--- src/rtl/ad_dac_framer_pkg.sv ---
// rtl/ad_dac_framer_pkg.sv - shared encodings for the AD9739 framer
package ad_dac_framer_pkg;

  typedef enum logic [1:0] {
    MODE_STREAM = 2'd0,
    MODE_ZERO   = 2'd1,
    MODE_RAMP   = 2'd2,
    MODE_CHECK  = 2'd3
  } mode_e;

  typedef enum logic [1:0] {
    ST_IDLE = 2'd0,
    ST_ARM  = 2'd1,
    ST_RUN  = 2'd2
  } state_e;

  typedef enum logic [1:0] {
    SEL_FILL    = 2'd0,
    SEL_STREAM  = 2'd1,
    SEL_PATTERN = 2'd2
  } sel_e;

  localparam int CNT_WIDTH = 16;

endpackage

--- src/rtl/ad_dac_pattern_gen.sv ---
// rtl/ad_dac_pattern_gen.sv - ramp and checkerboard beat source
// Used only when AD_DAC_FRAMER_PATTERN_EN is defined.
module ad_dac_pattern_gen #(
  parameter int DATA_WIDTH = 16
) (
  input  logic                    clk,
  input  logic                    rst,
  input  logic                    clear,
  input  logic                    advance,
  input  logic                    sel_board,
  output logic [8*DATA_WIDTH-1:0] data
);

  localparam logic [DATA_WIDTH-1:0] BOARD_EVEN = {1'b0, {(DATA_WIDTH-1){1'b1}}};
  localparam logic [DATA_WIDTH-1:0] BOARD_ODD  = {1'b1, {(DATA_WIDTH-1){1'b0}}};

  logic [DATA_WIDTH-1:0] base;

  always_ff @(posedge clk) begin
    if (rst || clear) begin
      base <= '0;
    end else if (advance) begin
      base <= base + DATA_WIDTH'(8);
    end
  end

  always_comb begin
    data = '0;
    for (int k = 0; k < 8; k++) begin
      if (sel_board) begin
        data[k*DATA_WIDTH +: DATA_WIDTH] = (k % 2 == 0) ? BOARD_EVEN : BOARD_ODD;
      end else begin
        data[k*DATA_WIDTH +: DATA_WIDTH] = base + DATA_WIDTH'(k);
      end
    end
  end

endmodule

--- src/rtl/ad_dac_framer.sv ---
// rtl/ad_dac_framer.sv - AD9739 div_clk framer: FSM, handshake, two-stage pipeline, formatting
// Ramp/checkerboard generators are compiled in when AD_DAC_FRAMER_PATTERN_EN is defined.
module ad_dac_framer
  import ad_dac_framer_pkg::*;
#(
  parameter int DATA_WIDTH    = 16,
  parameter bit OFFSET_BINARY = 1'b0
) (
  input  logic                    clk,
  input  logic                    rst,
  input  logic                    enable,
  input  logic [1:0]              mode,
  input  logic [8*DATA_WIDTH-1:0] s_data,
  input  logic                    s_valid,
  output logic                    s_ready,
  output logic [DATA_WIDTH-1:0]   data_s0,
  output logic [DATA_WIDTH-1:0]   data_s1,
  output logic [DATA_WIDTH-1:0]   data_s2,
  output logic [DATA_WIDTH-1:0]   data_s3,
  output logic [DATA_WIDTH-1:0]   data_s4,
  output logic [DATA_WIDTH-1:0]   data_s5,
  output logic [DATA_WIDTH-1:0]   data_s6,
  output logic [DATA_WIDTH-1:0]   data_s7,
  output logic                    running,
  output logic                    underflow,
  output logic [CNT_WIDTH-1:0]    underflow_cnt
);

  // XOR mask: flips the MSB for offset binary, and is also the formatted fill word.
  localparam logic [DATA_WIDTH-1:0] FMT_ZERO =
    OFFSET_BINARY ? {1'b1, {(DATA_WIDTH-1){1'b0}}} : {DATA_WIDTH{1'b0}};

  state_e state, next_state;
  mode_e  eff_mode;

  sel_e                    sel_d, sel_q;
  logic                    uf_d, uf_q, uf_out;
  logic [8*DATA_WIDTH-1:0] pay_d, pay_q;
  logic [7:0][DATA_WIDTH-1:0] fmt_d, out_q;
  logic [CNT_WIDTH-1:0]    cnt_q;
  logic                    running_q;

  always_comb begin
`ifdef AD_DAC_FRAMER_PATTERN_EN
    eff_mode = mode_e'(mode);
`else
    eff_mode = (mode == 2'd0) ? MODE_STREAM : MODE_ZERO;
`endif
  end

  always_ff @(posedge clk) begin
    if (rst) begin
      state <= ST_IDLE;
    end else begin
      state <= next_state;
    end
  end

  always_comb begin
    next_state = state;
    if (!enable) begin
      next_state = ST_IDLE;
    end else begin
      case (state)
        ST_IDLE: next_state = ST_ARM;
        ST_ARM: begin
          if (eff_mode != MODE_STREAM || s_valid) next_state = ST_RUN;
        end
        default: next_state = ST_RUN;
      endcase
    end
  end

  // enable gates s_ready so a beat offered while disabling is never handshaken.
  always_comb begin
    s_ready = enable && (state != ST_IDLE) && (eff_mode == MODE_STREAM);
    sel_d   = SEL_FILL;
    uf_d    = 1'b0;
    if (s_ready) begin
      if (s_valid) begin
        sel_d = SEL_STREAM;
      end else if (state == ST_RUN) begin
        uf_d = 1'b1;
      end
    end else if (enable && state == ST_RUN &&
                 (eff_mode == MODE_RAMP || eff_mode == MODE_CHECK)) begin
      sel_d = SEL_PATTERN;
    end
  end

`ifdef AD_DAC_FRAMER_PATTERN_EN
  logic [8*DATA_WIDTH-1:0] pat_data;

  ad_dac_pattern_gen #(
    .DATA_WIDTH(DATA_WIDTH)
  ) u_pattern_gen (
    .clk      (clk),
    .rst      (rst),
    .clear    (state != ST_RUN),
    .advance  (enable && state == ST_RUN && eff_mode == MODE_RAMP),
    .sel_board(eff_mode == MODE_CHECK),
    .data     (pat_data)
  );

  always_comb begin
    pay_d = (sel_d == SEL_PATTERN) ? pat_data : s_data;
  end
`else
  always_comb begin
    pay_d = s_data;
  end
`endif

  always_ff @(posedge clk) begin
    if (rst) begin
      sel_q <= SEL_FILL;
      pay_q <= '0;
      uf_q  <= 1'b0;
    end else begin
      sel_q <= sel_d;
      pay_q <= pay_d;
      uf_q  <= uf_d;
    end
  end

  always_comb begin
    for (int k = 0; k < 8; k++) begin
      fmt_d[k] = (sel_q == SEL_FILL) ? FMT_ZERO
                                     : (pay_q[k*DATA_WIDTH +: DATA_WIDTH] ^ FMT_ZERO);
    end
  end

  always_ff @(posedge clk) begin
    if (rst) begin
      out_q  <= {8{FMT_ZERO}};
      uf_out <= 1'b0;
    end else begin
      out_q  <= fmt_d;
      uf_out <= uf_q;
    end
  end

  always_ff @(posedge clk) begin
    if (rst) begin
      cnt_q     <= '0;
      running_q <= 1'b0;
    end else begin
      running_q <= (next_state == ST_RUN);
      if (state == ST_IDLE && next_state != ST_IDLE) begin
        cnt_q <= '0;
      end else if (uf_d && cnt_q != {CNT_WIDTH{1'b1}}) begin
        cnt_q <= cnt_q + 1'b1;
      end
    end
  end

  assign data_s0       = out_q[0];
  assign data_s1       = out_q[1];
  assign data_s2       = out_q[2];
  assign data_s3       = out_q[3];
  assign data_s4       = out_q[4];
  assign data_s5       = out_q[5];
  assign data_s6       = out_q[6];
  assign data_s7       = out_q[7];
  assign running       = running_q;
  assign underflow     = uf_out;
  assign underflow_cnt = cnt_q;

endmodule

--- config.mk ---
export PLATFORM = asap7
export DESIGN_NAME = ad_dac_framer
export DESIGN_NICKNAME = d
export VERILOG_FILES = /design/src/rtl/ad_dac_framer_pkg.sv /design/src/rtl/ad_dac_pattern_gen.sv /design/src/rtl/ad_dac_framer.sv
export SDC_FILE = /design/constraint.sdc
export NUM_CORES = 1
export LEC_CHECK = 0
export BUFFER_PORTS_ARGS = -buffer_cell BUFx2_ASAP7_75t_R
export CAP_MARGIN = 20
export CORE_MARGIN = 2.5
export CORE_UTILIZATION = 45
export CORNER = BC
export DETAILED_ROUTE_END_ITERATION = 8
export MAX_ROUTING_LAYER = M5
export PLACE_DENSITY_LB_ADDON = 0.15
export SLEW_MARGIN = 0
export SYNTH_ARGS = -nofsm -noshare
export SYNTH_HDL_FRONTEND = slang
export SYNTH_SLANG_ARGS = --single-unit
--- constraint.sdc ---
# times in ps, capacitances in fF
create_clock -name clk -period 674 [get_ports clk]
set_input_delay 202.2 -clock clk [delete_from_list [all_inputs] [get_ports clk]]
set_output_delay 202.2 -clock clk [all_outputs]
set_load 1 [all_outputs]
After elaboration in Yosys (flattened, before gate mapping)
Index checks and enable logic that the tools add are counted.
- flip-flop bits (word level): 279
- memory bits (read-only): 0
- memory bits (writable): 0
- latch bits: 0
- memories: 0
- output and inout port bits: 147
- logic and storage cells: 49
- muxes and demuxes: 10
- $mul: 0
- equality and inequality tests: 6
- reductions and logical operators: 17
- shifts and indexed selects: 0
- div/mod/pow operators: 0
- bitwise gates (word level): 0
- $add $sub $neg: 1
- $lt $le $gt $ge: 0
- operators by type and width (cell ; number):
    $add 16x1->16 const B ; 1
    $ne 16x16->1 const B ; 1
    $logic_not 2->1 ; 4
    $mux 2 ; 4
    $logic_and 1x1->1 ; 6
    $reduce_bool 2->1 ; 3
    $mux 1 ; 5
    $eq 1x2->1 const B ; 2
    $eq 2x2->1 const B ; 2
    $pmux 2 s2 ; 1
    $reduce_or 2->1 ; 2
    $eq 2x1->1 const B ; 1
    $logic_or 1x1->1 ; 2

Longest topological paths before layout
Gate-level depths: netlist (run 1).
- depth in word-level cells: 10
- depth in mapped cells: 6
- gate-level depth less buffers: 5

Worst setup path before layout (run 1)
OpenSTA, ideal clock, no wires.
- path kind: input -> output
- start point: input port mode[0]
- end point: output port s_ready
- slack: 243.9 ps
- arrival time: 227.9 ps
- cell stages on the path: 2
- data required time: 471.8 ps
- cells stage by stage: NOR2x1 > AND3x1
- longest elaborated chain between the ends: 4
- RTL lines (element ; RTL line ; RTL):
    start: declaration ; ad_dac_framer.sv:12 ; input logic [1:0] mode,
    $logic_not 2->1 ; ad_dac_framer.sv:47 ; eff_mode = (mode == 2'd0) ? MODE_STREAM : MODE_ZERO;
    $mux 1 ; ad_dac_framer.sv:47 ;
    $logic_not 2->1 ; ad_dac_framer.sv:76 ; s_ready = enable && (state != ST_IDLE) && (eff_mode == MODE_STREAM);
    $logic_and 1x1->1 ; ad_dac_framer.sv:76 ;
    end: declaration ; ad_dac_framer.sv:15 ; output logic s_ready,
No other way between the ends.

Worst setup path after layout (run 1)
Ends and elaborated chain as after synthesis.

==> results of run 1 <==
## cell usage after synthesis, types with 3 or more instances
| cell type | number | area [um2] |
|---|---|---|
| AND2x2 | 129 | 11.3 |
| AND3x1 | 10 | 0.875 |
| AOI21x1 | 3 | 0.350 |
| BUFx2 | 31 | 2.26 |
| DFFHQNx1 | 277 | 80.8 |
| INVx1 | 152 | 6.65 |
| NAND2x1 | 9 | 0.787 |
| NOR2x1 | 134 | 11.7 |
| OA211x2 | 4 | 0.467 |
| OAI21x1 | 5 | 0.583 |
| OR3x1 | 11 | 0.962 |
| OR3x4 | 3 | 0.394 |
| OR4x1 | 8 | 0.816 |
| OR4x2 | 3 | 0.350 |
## layout make-up
type                            instances  area, um2
Clock buffer                           46       6.59
Fill cell                            1275        110
Inverter                              152       6.66
Multi-Input combinational cell        331       30.0
Sequential cell                       277       80.8
Tap cell                              118       3.44
Timing Repair Buffer                  284       21.1
## registers in the layout, summed over array words and instances, names as in the netlist
signal and cells:
pay_q 128, data_s0 16, data_s1 16, data_s2 16, data_s3 16, data_s4 16
data_s5 16, data_s6 16, data_s7 16, underflow_cnt 16, state 2, sel_q 1
uf_q 1, underflow 1
## cells by family after synthesis
family / Yosys count / synth area share
flops: 277 / 0.674
simple gates: 316 / 0.235
xor+xnor: 1 / 0.00146
buf+inv: 184 / 0.0756
compound gates: 14 / 0.0133
## critical path: cells and delay by family
kind	cells	cell delay, ps
buffers and inverters	2	26
and+or+nand+nor	2	27
## per-stage QoR
step | power, mW | setup slack, ps | std cells
floorplan | 0.681 | 244 | 792
global placement | 0.700 | 216 | 1161
detailed placement | 0.700 | 215 | 1161
CTS | 1.13 | 215 | 1207
global route | 1.15 | 214 | 1208
finish | 1.12 | 216 | 1208
## power breakdown
group	switching, mW	internal [mW]
combinational	0.0152	0.0291
sequential	0.00669	0.631
clock	0.198	0.240
total	0.220	0.900
## path summary, 6_finish.rpt
kind | start | endpoint | slack [ps] | cells past startpoint
setup / recovery | mode[0] | s_ready | 216 | 4
hold / removal | pay_q[113]$_SDFF_PP0_ | data_s7[1]$_SDFF_PP0_ | 27 | 1
setup reg to reg | sel_q[0]$_SDFF_PP0_ | data_s6[3]$_SDFF_PP0_ | 414 | 4
hold reg to reg | pay_q[113]$_SDFF_PP0_ | data_s7[1]$_SDFF_PP0_ | 27 | 1
## metal layers
metal  vias up  global-route usage
M1        2851                   -
M2        2986               0.113
M3         408               0.112
M4         198              0.0508
M5           0              0.0441
M6           0                   -
M7           -                   -
==> impl_results.md, run 1 <==
* Fin area at 149 um2
* Max FO, Critical Path at 2
* Hpwl dp at 1.97 mm
* Post-CTS Setup Inserts at 0
* Commonest cells after routing, fill and taps aside: 291 x BUFx2, 277 x DFFHQNx1, 151 x INVx1
* Antenna cell count at 0
* Mapped cell area at 120 um2
* Outcome: complete, no violations
* Ports at 281
* Fmax at 2180 MHz
* Via-to-Cell Ratio at 5.33
* Port Buffers at 280
* Largest net degree at the start of global routing at 84
* Power density cells at 7540 nW/um2
* Pins Over Slew Limit at 0
* Post-synth ARST share at 0
* Die H at 21.3 um
* Post-CTS Resized at 0
* Nets at 1,210
* TritonCTS clock tree: done
* Clock Latency Late Sink at 74 ps
* Share of cells above drive strength 1 at 0.436
* WL per Instance at 2.04 um
* M3 WL post-DR at 970 um
* Syn Nets at 926
* CTS H-tree depth at 1
* Rel. slew slack at 0.385
* Die area at 454 um2
* Seq/Total Area, Yosys at 0.674
* CTS max path bufs at 3
* Setup-failing EPs final at 0
* Rows at 59
* WL final at 2.46 mm
* CTS Buf Count at 30
* Starting density of the core at 0.463
* Worst Setup End Kind: primary output
* First-pass GRT wire length at 3.63 mm
* Number of global-route vias before repair at 6,177
* Fin crit share at 0.680
* Kind of critical path: in2out
* Setup_tns at 0 ps
* Worst-case clock skew at 5.21 ps
* GP Congestion at 0.558
* Leak at 89.8 nW
* Mapped Cells at 792
* Slowest stage cell on the critical path: AND3x1
* Netlist cell types at 24
* M2 wire length at 791 um
* Core Area at 259 um2
* Number of iterations in the first detailed-routing pass at 4
* Final Util at 0.574
* Cells along the critical path: BUFx2, NOR2x1, AND3x1, BUFx2
* YS warnings at 1
* Maxcap violations at 0
* Die extent in x at 21.3 um
* Delay of the slowest cell on the worst path at 18 ps
* CP most frequent cell: BUFx2
* Tmin final at 458 ps
* RSZ-0062 raised after global routing: no
* DRC at 0
* M4 WL at 385 um
* Most used DFF post-synth: DFFHQNx1
* Vias at 6,443
* Aggregate global-route resource usage at 0.0832
* Final Hold Slack at 27.4 ps
* Mean Syn Cell Area at 0.151 um2
* Most common cell after layout, fill and taps aside: BUFx2
* Placed instance area at 142 um2
* Peak VDD IR at 0.00386 V
* Clk slew on worst S/H paths at 12 ps
* Clk root buf: BUFx4
* Arr. time, crit path at 256 ps
* Endpoints failing hold at 0
* Startpoint types: primary input
* Clock Sinks at 277
* Initial DRC Count at 160
* Routed Antenna Nets at 0
* Worst hold path type: reg2reg
* Hold_buf cts at 0
* CP required at 472 ps
* Area growth, synth to finish at 24.0%
* Grt total ovfl at 0
* Uppermost layer routed: M5
* Worst slew pin tran at 197 ps
* Synthesized flop and latch total at 277
(Power assumes the default switching activity.)
==> run 2, diff against run 1 <==
==> constraint.sdc (replaced) <==
# times in ps, capacitances in fF
create_clock -name clk -period 450 [get_ports clk]
set_input_delay 135 -clock clk [delete_from_list [all_inputs] [get_ports clk]]
set_output_delay 135 -clock clk [all_outputs]
set_load 1 [all_outputs]
==> run 2 against run 1 <==
  * Worst setup slack got worse by 90 ps
  * Non-clock buffer count increased by 2
  * Sequential share of layout area decreased by 0.26 points
  * Cell count increased by 0.58%
  * Critical path type unchanged
  * Die area unchanged
  * Highest routed layer unchanged
==> impl_results.md, run 2 (synthesis gave the netlist of run 1 again) <==
* Fin crit share at 0.720
* Startpoint types: primary input (unchanged)
* Die area at 454 um2 (unchanged)
* Commonest cells after routing, fill and taps aside: 291 x BUFx2, 277 x DFFHQNx1, 151 x INVx1 (unchanged)
* Slowest stage cell on the critical path: AND3x1 (unchanged)
* Rel. slew slack at 0.525 (was 0.385)
* Share of cells above drive strength 1 at 0.439 (was 0.436)
* Hold_sp: pay_q[62]$_SDFF_PP0_ (was pay_q[113]$_SDFF_PP0_)
* Outcome: complete, no violations (unchanged)
* Endpoints failing hold at 0 (unchanged)
* Max FFs per register at 128 (unchanged)
* Setup_tns at 0 ps (unchanged)
* Grt total ovfl at 0 (unchanged)
* Vias at 6,456 (was 6,443)
* Clock Latency Late Sink at 75 ps (was 74 ps)
* Worst R2R Start: underflow_cnt[0]$_SDFFE_PP0P_ (was sel_q[0]$_SDFF_PP0_)
* Starting density of the core at 0.463 (unchanged)
* Clk slew on worst S/H paths at 12 ps (about the same)
* Die H at 21.3 um (unchanged)
* Uppermost layer routed: M5 (unchanged)
* Placed instance area at 142 um2 (about the same)
* Worst-case clock skew at 5.10 ps (was 5.21 ps)
* CP delay by family, top: simple AND/OR/NAND/NOR gates (unchanged)
* Fmax at 3080 MHz
* R2R setup slack at 234 ps (was 414 ps)
* Total power at 1.73 mW (was 1.12 mW)
* Max FO, Critical Path at 2 (unchanged)
* Post-CTS Setup Inserts at 0 (unchanged)
* Largest net degree at the start of global routing at 68 (was 84)
* DRC at 0 (unchanged)
* Antenna cell count at 0 (unchanged)
* Power density cells at 11,600 nW/um2 (was 7540 nW/um2)
* Post-CTS Resized at 0 (unchanged)
* CP most frequent cell: BUFx2 (unchanged)
* Worst reg2reg endpoint: underflow_cnt[13]$_SDFFE_PP0P_ (was data_s6[3]$_SDFF_PP0_)
* WL final at 2.49 mm (was 2.46 mm)
* Ports at 281 (unchanged)
* Pins Over Slew Limit at 0 (unchanged)
* CTS H-tree depth at 1 (unchanged)
* Area growth, synth to finish at 24.6% (was 24.0%)
* GP Congestion at 0.564 (was 0.558)
* Reg with most FFs: pay_q (unchanged)
* First-pass GRT wire length at 3.69 mm (was 3.63 mm)
* Setup-failing EPs final at 0 (unchanged)
* Aggregate global-route resource usage at 0.0844 (was 0.0832)
* Delay of the slowest cell on the worst path at 18 ps (about the same)
* Nets at 1,212 (was 1,210)
* Maxcap violations at 0 (unchanged)
* Hpwl dp at 2.01 mm (was 1.97 mm)
* Rows at 59 (unchanged)
* WL per Instance at 2.05 um (was 2.04 um)
* Most common cell after layout, fill and taps aside: BUFx2 (unchanged)
* Worst Reg-to-Reg Cells at 5 (was 4)
* Worst hold path type: reg2reg (unchanged)
* Hold EP: data_s3[14]$_SDFF_PP0_ (was data_s7[1]$_SDFF_PP0_)
* Kind of critical path: in2out (unchanged)
* Routed Antenna Nets at 0 (unchanged)
* Number of iterations in the first detailed-routing pass at 3 (was 4)
* M4 WL at 385 um (unchanged)
* Fin cells at 1,215 (was 1,208)
* Number of fill cells in the layout at 1,260 (was 1,275)
* Number of global-route vias before repair at 6,341 (was 6,177)
* Fin area at 149 um2 (about the same)
* Leak at 90.2 nW (was 89.8 nW)
* Final Util at 0.576 (was 0.574)
* TritonCTS clock tree: done (unchanged)
* Clk root buf: BUFx4 (unchanged)
* Worst Setup End Kind: primary output (unchanged)
* Crit path buf inv count at 2 (unchanged)
* CTS Buf Count at 30 (unchanged)
* M2 wire length at 803 um (was 791 um)
* RSZ-0062 raised after global routing: no (unchanged)
* CTS max path bufs at 3 (unchanged)
* Via-to-Cell Ratio at 5.31 (was 5.33)
* Hold path depth at 1 (unchanged)
* Inst Count DP at 1,164 (was 1,161)
* Die extent in x at 21.3 um (unchanged)
* Worst slew pin tran at 152 ps (was 197 ps)
* Peak VDD IR at 0.00611 V (was 0.00386 V)
* Initial DRC Count at 167 (was 160)
* Hold_buf cts at 0 (unchanged)
* Arr. time, crit path at 189 ps (was 256 ps)
* Port Buffers at 280 (unchanged)
* Core Area at 259 um2 (unchanged)
* CP required at 315 ps (was 472 ps)
* Clock Sinks at 277 (unchanged)
* Tmin final at 324 ps
* Cells along the critical path: BUFx2, NOR2x1, AND3x1, BUFx2 (unchanged)
* M3 WL post-DR at 994 um (was 970 um)
## run 2: changes by cell type in the layout (fill, tap and decap cells not counted), sizes merged
cell	change
BUF	+6
INV	+1
## run 2: how the worst max path moves through the flow
stage	start	end	cells after the start
finish	mode[0]	s_ready	4
global route	mode[0]	s_ready	4
CTS	mode[0]	s_ready	4
detailed placement	mode[0]	s_ready	4
global placement	mode[0]	s_ready	4
floorplan	mode[0]	s_ready	2
## run 2: report_power, final
part	total [mW]	switching (mW)	internal (mW)	leakage, nW
logic	0.0663	0.0229	0.0433	39.0
clock network	0.708	0.307	0.401	6.14
registers	0.955	0.0101	0.945	45.0
total	1.73	0.340	1.39	90.2
## run 2: layout make-up
cell class | count | area, um2 | area share
Clock inverter | 1 | 0.0729 | 0.000488
Sequential cell | 277 | 80.8 | 0.541
Inverter | 152 | 6.66 | 0.0446
Timing Repair Buffer | 286 | 21.0 | 0.141
Tap cell | 118 | 3.44 | 0.0231
Clock buffer | 50 | 7.29 | 0.0488
Multi-Input combinational cell | 331 | 30.0 | 0.201
## run 2: layer usage
layer | track usage | vias up
M1 | - | 2859
M2 | 0.113 | 2976
M3 | 0.115 | 417
M4 | 0.0520 | 204
M5 | 0.0438 | 0
M6 | - | 0
M7 | - | -
## run 2: per-stage QoR
step	hold WS, ps	worst slack, ps
global placement	32.8	126
CTS	28.2	126
global route	28.3	123
finish	27.5	126
floorplan	32.4	154
detailed placement	33.0	126
==> run 3, diff against run 2 <==
--- a/config.mk
+++ b/config.mk
@@ -5,6 +5,7 @@
 export SDC_FILE = /design/constraint.sdc
 export NUM_CORES = 1
 export LEC_CHECK = 0
+export ABC_AREA = 1
 export BUFFER_PORTS_ARGS = -buffer_cell BUFx2_ASAP7_75t_R
 export CAP_MARGIN = 20
 export CORE_MARGIN = 2.5
==> constraint.sdc (replaced) <==
# times in ps, capacitances in fF
create_clock -name clk -period 278 [get_ports clk]
set_input_delay 83.4 -clock clk [delete_from_list [all_inputs] [get_ports clk]]
set_output_delay 83.4 -clock clk [all_outputs]
set_load 1 [all_outputs]
==> run 3 against run 2 <==
  * Synthesized cell count is 6.7% higher
  * Worst setup slack got worse by 100 ps
  * Register-to-register slack worse by 170 ps
  * Clock skew is 0.51 ps higher
  * First-iteration DRC count fell by 33%
  * Cell count rose by 4.4%
  * Sequential share of layout area shrank 1.7 points
  * Routed wire length increased by 3.2%
  * Flip-flop and latch count unchanged
  * Utilization decreased by 0.22 points
  * Clock power rose by 53%
  * Synthesized area rose by 4.1%
==> impl_results.md, run 3 <==
* Outcome: complete, no violations (unchanged)
* M2 wire length at 832 um (was 803 um)
* Setup-failing EPs final at 0 (unchanged)
* Die H at 21.6 um (was 21.3 um)
* Aggregate global-route resource usage at 0.0851 (was 0.0844)
* Kind of critical path: reg2out (was in2out)
* Maxcap violations at 0 (unchanged)
* Worst hold path type: in2reg (was reg2reg)
* Die extent in x at 21.6 um (was 21.3 um)
* Mapped Cells at 845 (was 792)
* Area growth, synth to finish at 23.6% (was 24.6%)
* Largest net degree at the start of global routing at 62 (was 68)
* Place WS at 36.2 ps (was 126 ps)
* Critical path destination: s_ready (unchanged)
* Routed Antenna Nets at 0 (unchanged)
* WL final at 2.57 mm (was 2.49 mm)
* Max FO, Critical Path at 4 (was 2)
* FF+latch area at 80.8 um2 (unchanged)
* Reg with most FFs: pay_q (unchanged)
* Core Area at 269 um2 (was 259 um2)
* Endpoints failing hold at 0 (unchanged)
* Peak VDD IR at 0.00919 V (was 0.00611 V)
* Cell taking the most area after synthesis: DFFHQNx1 (unchanged)
* Total power at 2.73 mW (was 1.73 mW)
* Leak at 93.1 nW (was 90.2 nW)
* Post-CTS Setup Inserts at 0 (unchanged)
* Clock Latency Late Sink at 76 ps (was 75 ps)
* Ports at 281 (unchanged)
* Most common cell after layout, fill and taps aside: BUFx2 (unchanged)
* Fin crit share at 0.924
* M4 WL at 436 um (was 385 um)
* Antenna cell count at 0 (unchanged)
* Pins Over Slew Limit at 0 (unchanged)
* Multi-input gate area at 34.7 um2 (was 30.0 um2)
* Hold_buf cts at 0 (unchanged)
* Final Hold Slack at 18.2 ps (was 27.5 ps)
* Top-count cell post-synth: DFFHQNx1 (unchanged)
* First-pass GRT wire length at 3.77 mm (was 3.69 mm)
* Mapped cell area at 125 um2 (was 120 um2)
* Hpwl dp at 2.10 mm (was 2.01 mm)
* Tmin final at 257 ps
* Netlist cell types at 19 (was 24)
* Setup_tns at 0 ps (unchanged)
* Number of fill cells in the layout at 1,345 (was 1,260)
* Worst Reg-to-Reg Cells at 7 (was 5)
* RSZ-0062 raised after global routing: no (unchanged)
* Starting density of the core at 0.464 (was 0.463)
* TritonCTS clock tree: done (unchanged)
* Worst setup startpoint: state[1]$_SDFF_PP0_ (was mode[0])
* Inst Count DP at 1,224 (was 1,164)
* Number of global-route vias before repair at 6,595 (was 6,341)
* Clk slew on worst S/H paths at 13 ps (was 12 ps)
* WL per Instance at 2.03 um (was 2.05 um)
* Seq/Total Area, Yosys at 0.648 (was 0.674)
* Yosys top cell area share at 0.648 (was 0.674)
* Worst Setup End Kind: primary output (unchanged)
* M3 WL post-DR at 998 um (was 994 um)
* R2R setup slack at 64 ps (was 234 ps)
* Number of iterations in the first detailed-routing pass at 4 (was 3)
* Via-to-Cell Ratio at 5.32 (was 5.31)
* Startpoint types: flip-flop (was primary input)
* Post-CTS Resized at 0 (unchanged)
* Post-synth top cells: 277 x DFFHQNx1, 164 x NOR2x1, 158 x INVx1 (was 277 x DFFHQNx1, 152 x INVx1, 134 x NOR2x1)
* Vias at 6,756 (was 6,456)
* Max FFs per register at 128 (unchanged)
* CTS H-tree depth at 1 (unchanged)
* Die area at 469 um2 (was 454 um2)
* Rel. slew slack at 0.694 (was 0.525)
* Port Buffers at 280 (unchanged)
* Clock Sinks at 277 (unchanged)
* GP Congestion at 0.550 (was 0.564)
* Grt total ovfl at 0 (unchanged)
* YS warnings at 1 (unchanged)
* Worst reg2reg endpoint: underflow_cnt[14]$_SDFFE_PP0P_ (was underflow_cnt[13]$_SDFFE_PP0P_)
* DRC at 0 (unchanged)
* Largest cells by area after synthesis: DFFHQNx1 65%, NOR2x1 12%, AND2x2 9.3% (was DFFHQNx1 67%, NOR2x1 9.8%, AND2x2 9.4%)
* Syn Nets at 979 (was 926)
* Synthesized flop and latch total at 277 (unchanged)
* CP required at 195 ps (was 315 ps)
* Post-synth ARST share at 0 (unchanged)
* Worst-case clock skew at 5.61 ps (was 5.10 ps)
* Commonest cells after routing, fill and taps aside: 290 x BUFx2, 277 x DFFHQNx1, 164 x NOR2x1 (was 291 x BUFx2, 277 x DFFHQNx1, 151 x INVx1)
* Worst R2R Start: underflow_cnt[0]$_SDFFE_PP0P_ (unchanged)
* Fmax at 3890 MHz
* Initial DRC Count at 112 (was 167)
* Mean Syn Cell Area at 0.148 um2 (was 0.151 um2)
* Most used DFF post-synth: DFFHQNx1 (unchanged)
* Rows at 60 (was 59)
* CTS max path bufs at 3 (unchanged)
* Clk root buf: BUFx4 (unchanged)
* CTS Buf Count at 30 (unchanged)
* Share of cells above drive strength 1 at 0.421 (was 0.439)
* Worst slew pin tran at 97.9 ps (was 152 ps)
* Final worst slack at 21.1 ps (was 126 ps)
* Nets at 1,270 (was 1,212)
* Fin cells at 1,269 (was 1,215)
* Arr. time, crit path at 173 ps (was 189 ps)
* Power density cells at 17,700 nW/um2 (was 11,600 nW/um2)
==> run 3: changes by cell type in the layout (fill, tap and decap cells not counted), sizes merged, moves of 3 or more <==
cell and delta:
AND2 +4, AND3 -6, AOI21 +16, INV +7, NAND2 +25, NOR2 +32, OA211 -3, OR3 -15
OR4 -11, XOR2 +5
==> run 3: worst min-delay path by stage <==
stage	from	to	depth (start not counted)
6_report	s_data[79]	pay_q[79]$_SDFF_PP0_	2
5_1_grt	s_data[79]	pay_q[79]$_SDFF_PP0_	2
4_1_cts	s_data[37]	pay_q[37]$_SDFF_PP0_	2
3_5_place_dp	pay_q[104]$_SDFF_PP0_	data_s6[8]$_SDFF_PP0_	1
3_3_place_gp	pay_q[28]$_SDFF_PP0_	data_s1[12]$_SDFF_PP0_	1
2_1_floorplan	uf_q$_SDFF_PP0_	underflow$_SDFF_PP0_	1
==> run 3: cell families after synthesis <==
logic type                count (synthesis)  share of synthesized area
buffers and inverters                   191                     0.0747
xor gates and xnor gates                  5                    0.00643
DFF                                     277                      0.648
AOI/OAI and AO/OA                        30                     0.0274
and+or+nand+nor                         342                      0.244
==> run 3: power by group <==
group | internal, mW | switching, mW | leakage [nW] | total [mW]
Clock | 0.587 | 0.489 | 5.54 | 1.08
Combinational | 0.0717 | 0.0389 | 42.6 | 0.111
Sequential | 1.53 | 0.0161 | 45.0 | 1.55
Total | 2.19 | 0.543 | 93.1 | 2.73
==> run 3: cell type report <==
cell class | instances | share of cell area
clock buffers | 44 | 0.0425
clock inverters | 1 | 0.000473
flip-flops and latches | 277 | 0.524
inverters | 159 | 0.0453
well taps | 120 | 0.0227
multi-input cells | 377 | 0.225
repair buffers | 291 | 0.141
==> run 3: critical path, stage by stage, from the launching register on <==
cell	delay [ps]
DFFHQNx1	40
AND2x2	23
INVx1	7
AND2x2	15
BUFx2	14
==> run 3: metrics by stage <==
stage | instance area [um2] | utilization
global placement | 148 | 0.550
CTS | 154 | 0.574
finish | 154 | 0.574
detailed placement | 148 | 0.550
global route | 154 | 0.574
floorplan | 125 | -
==> run 3: metal layers <==
metal  GRT usage  vias to the layer above  share of wire
M7             -                        -              0
M6             -                        0              0
M2         0.118                     3152           0.32
M5        0.0419                        0           0.12
M3         0.115                      425           0.39
M1             -                     2976              -
M4        0.0513                      203           0.17
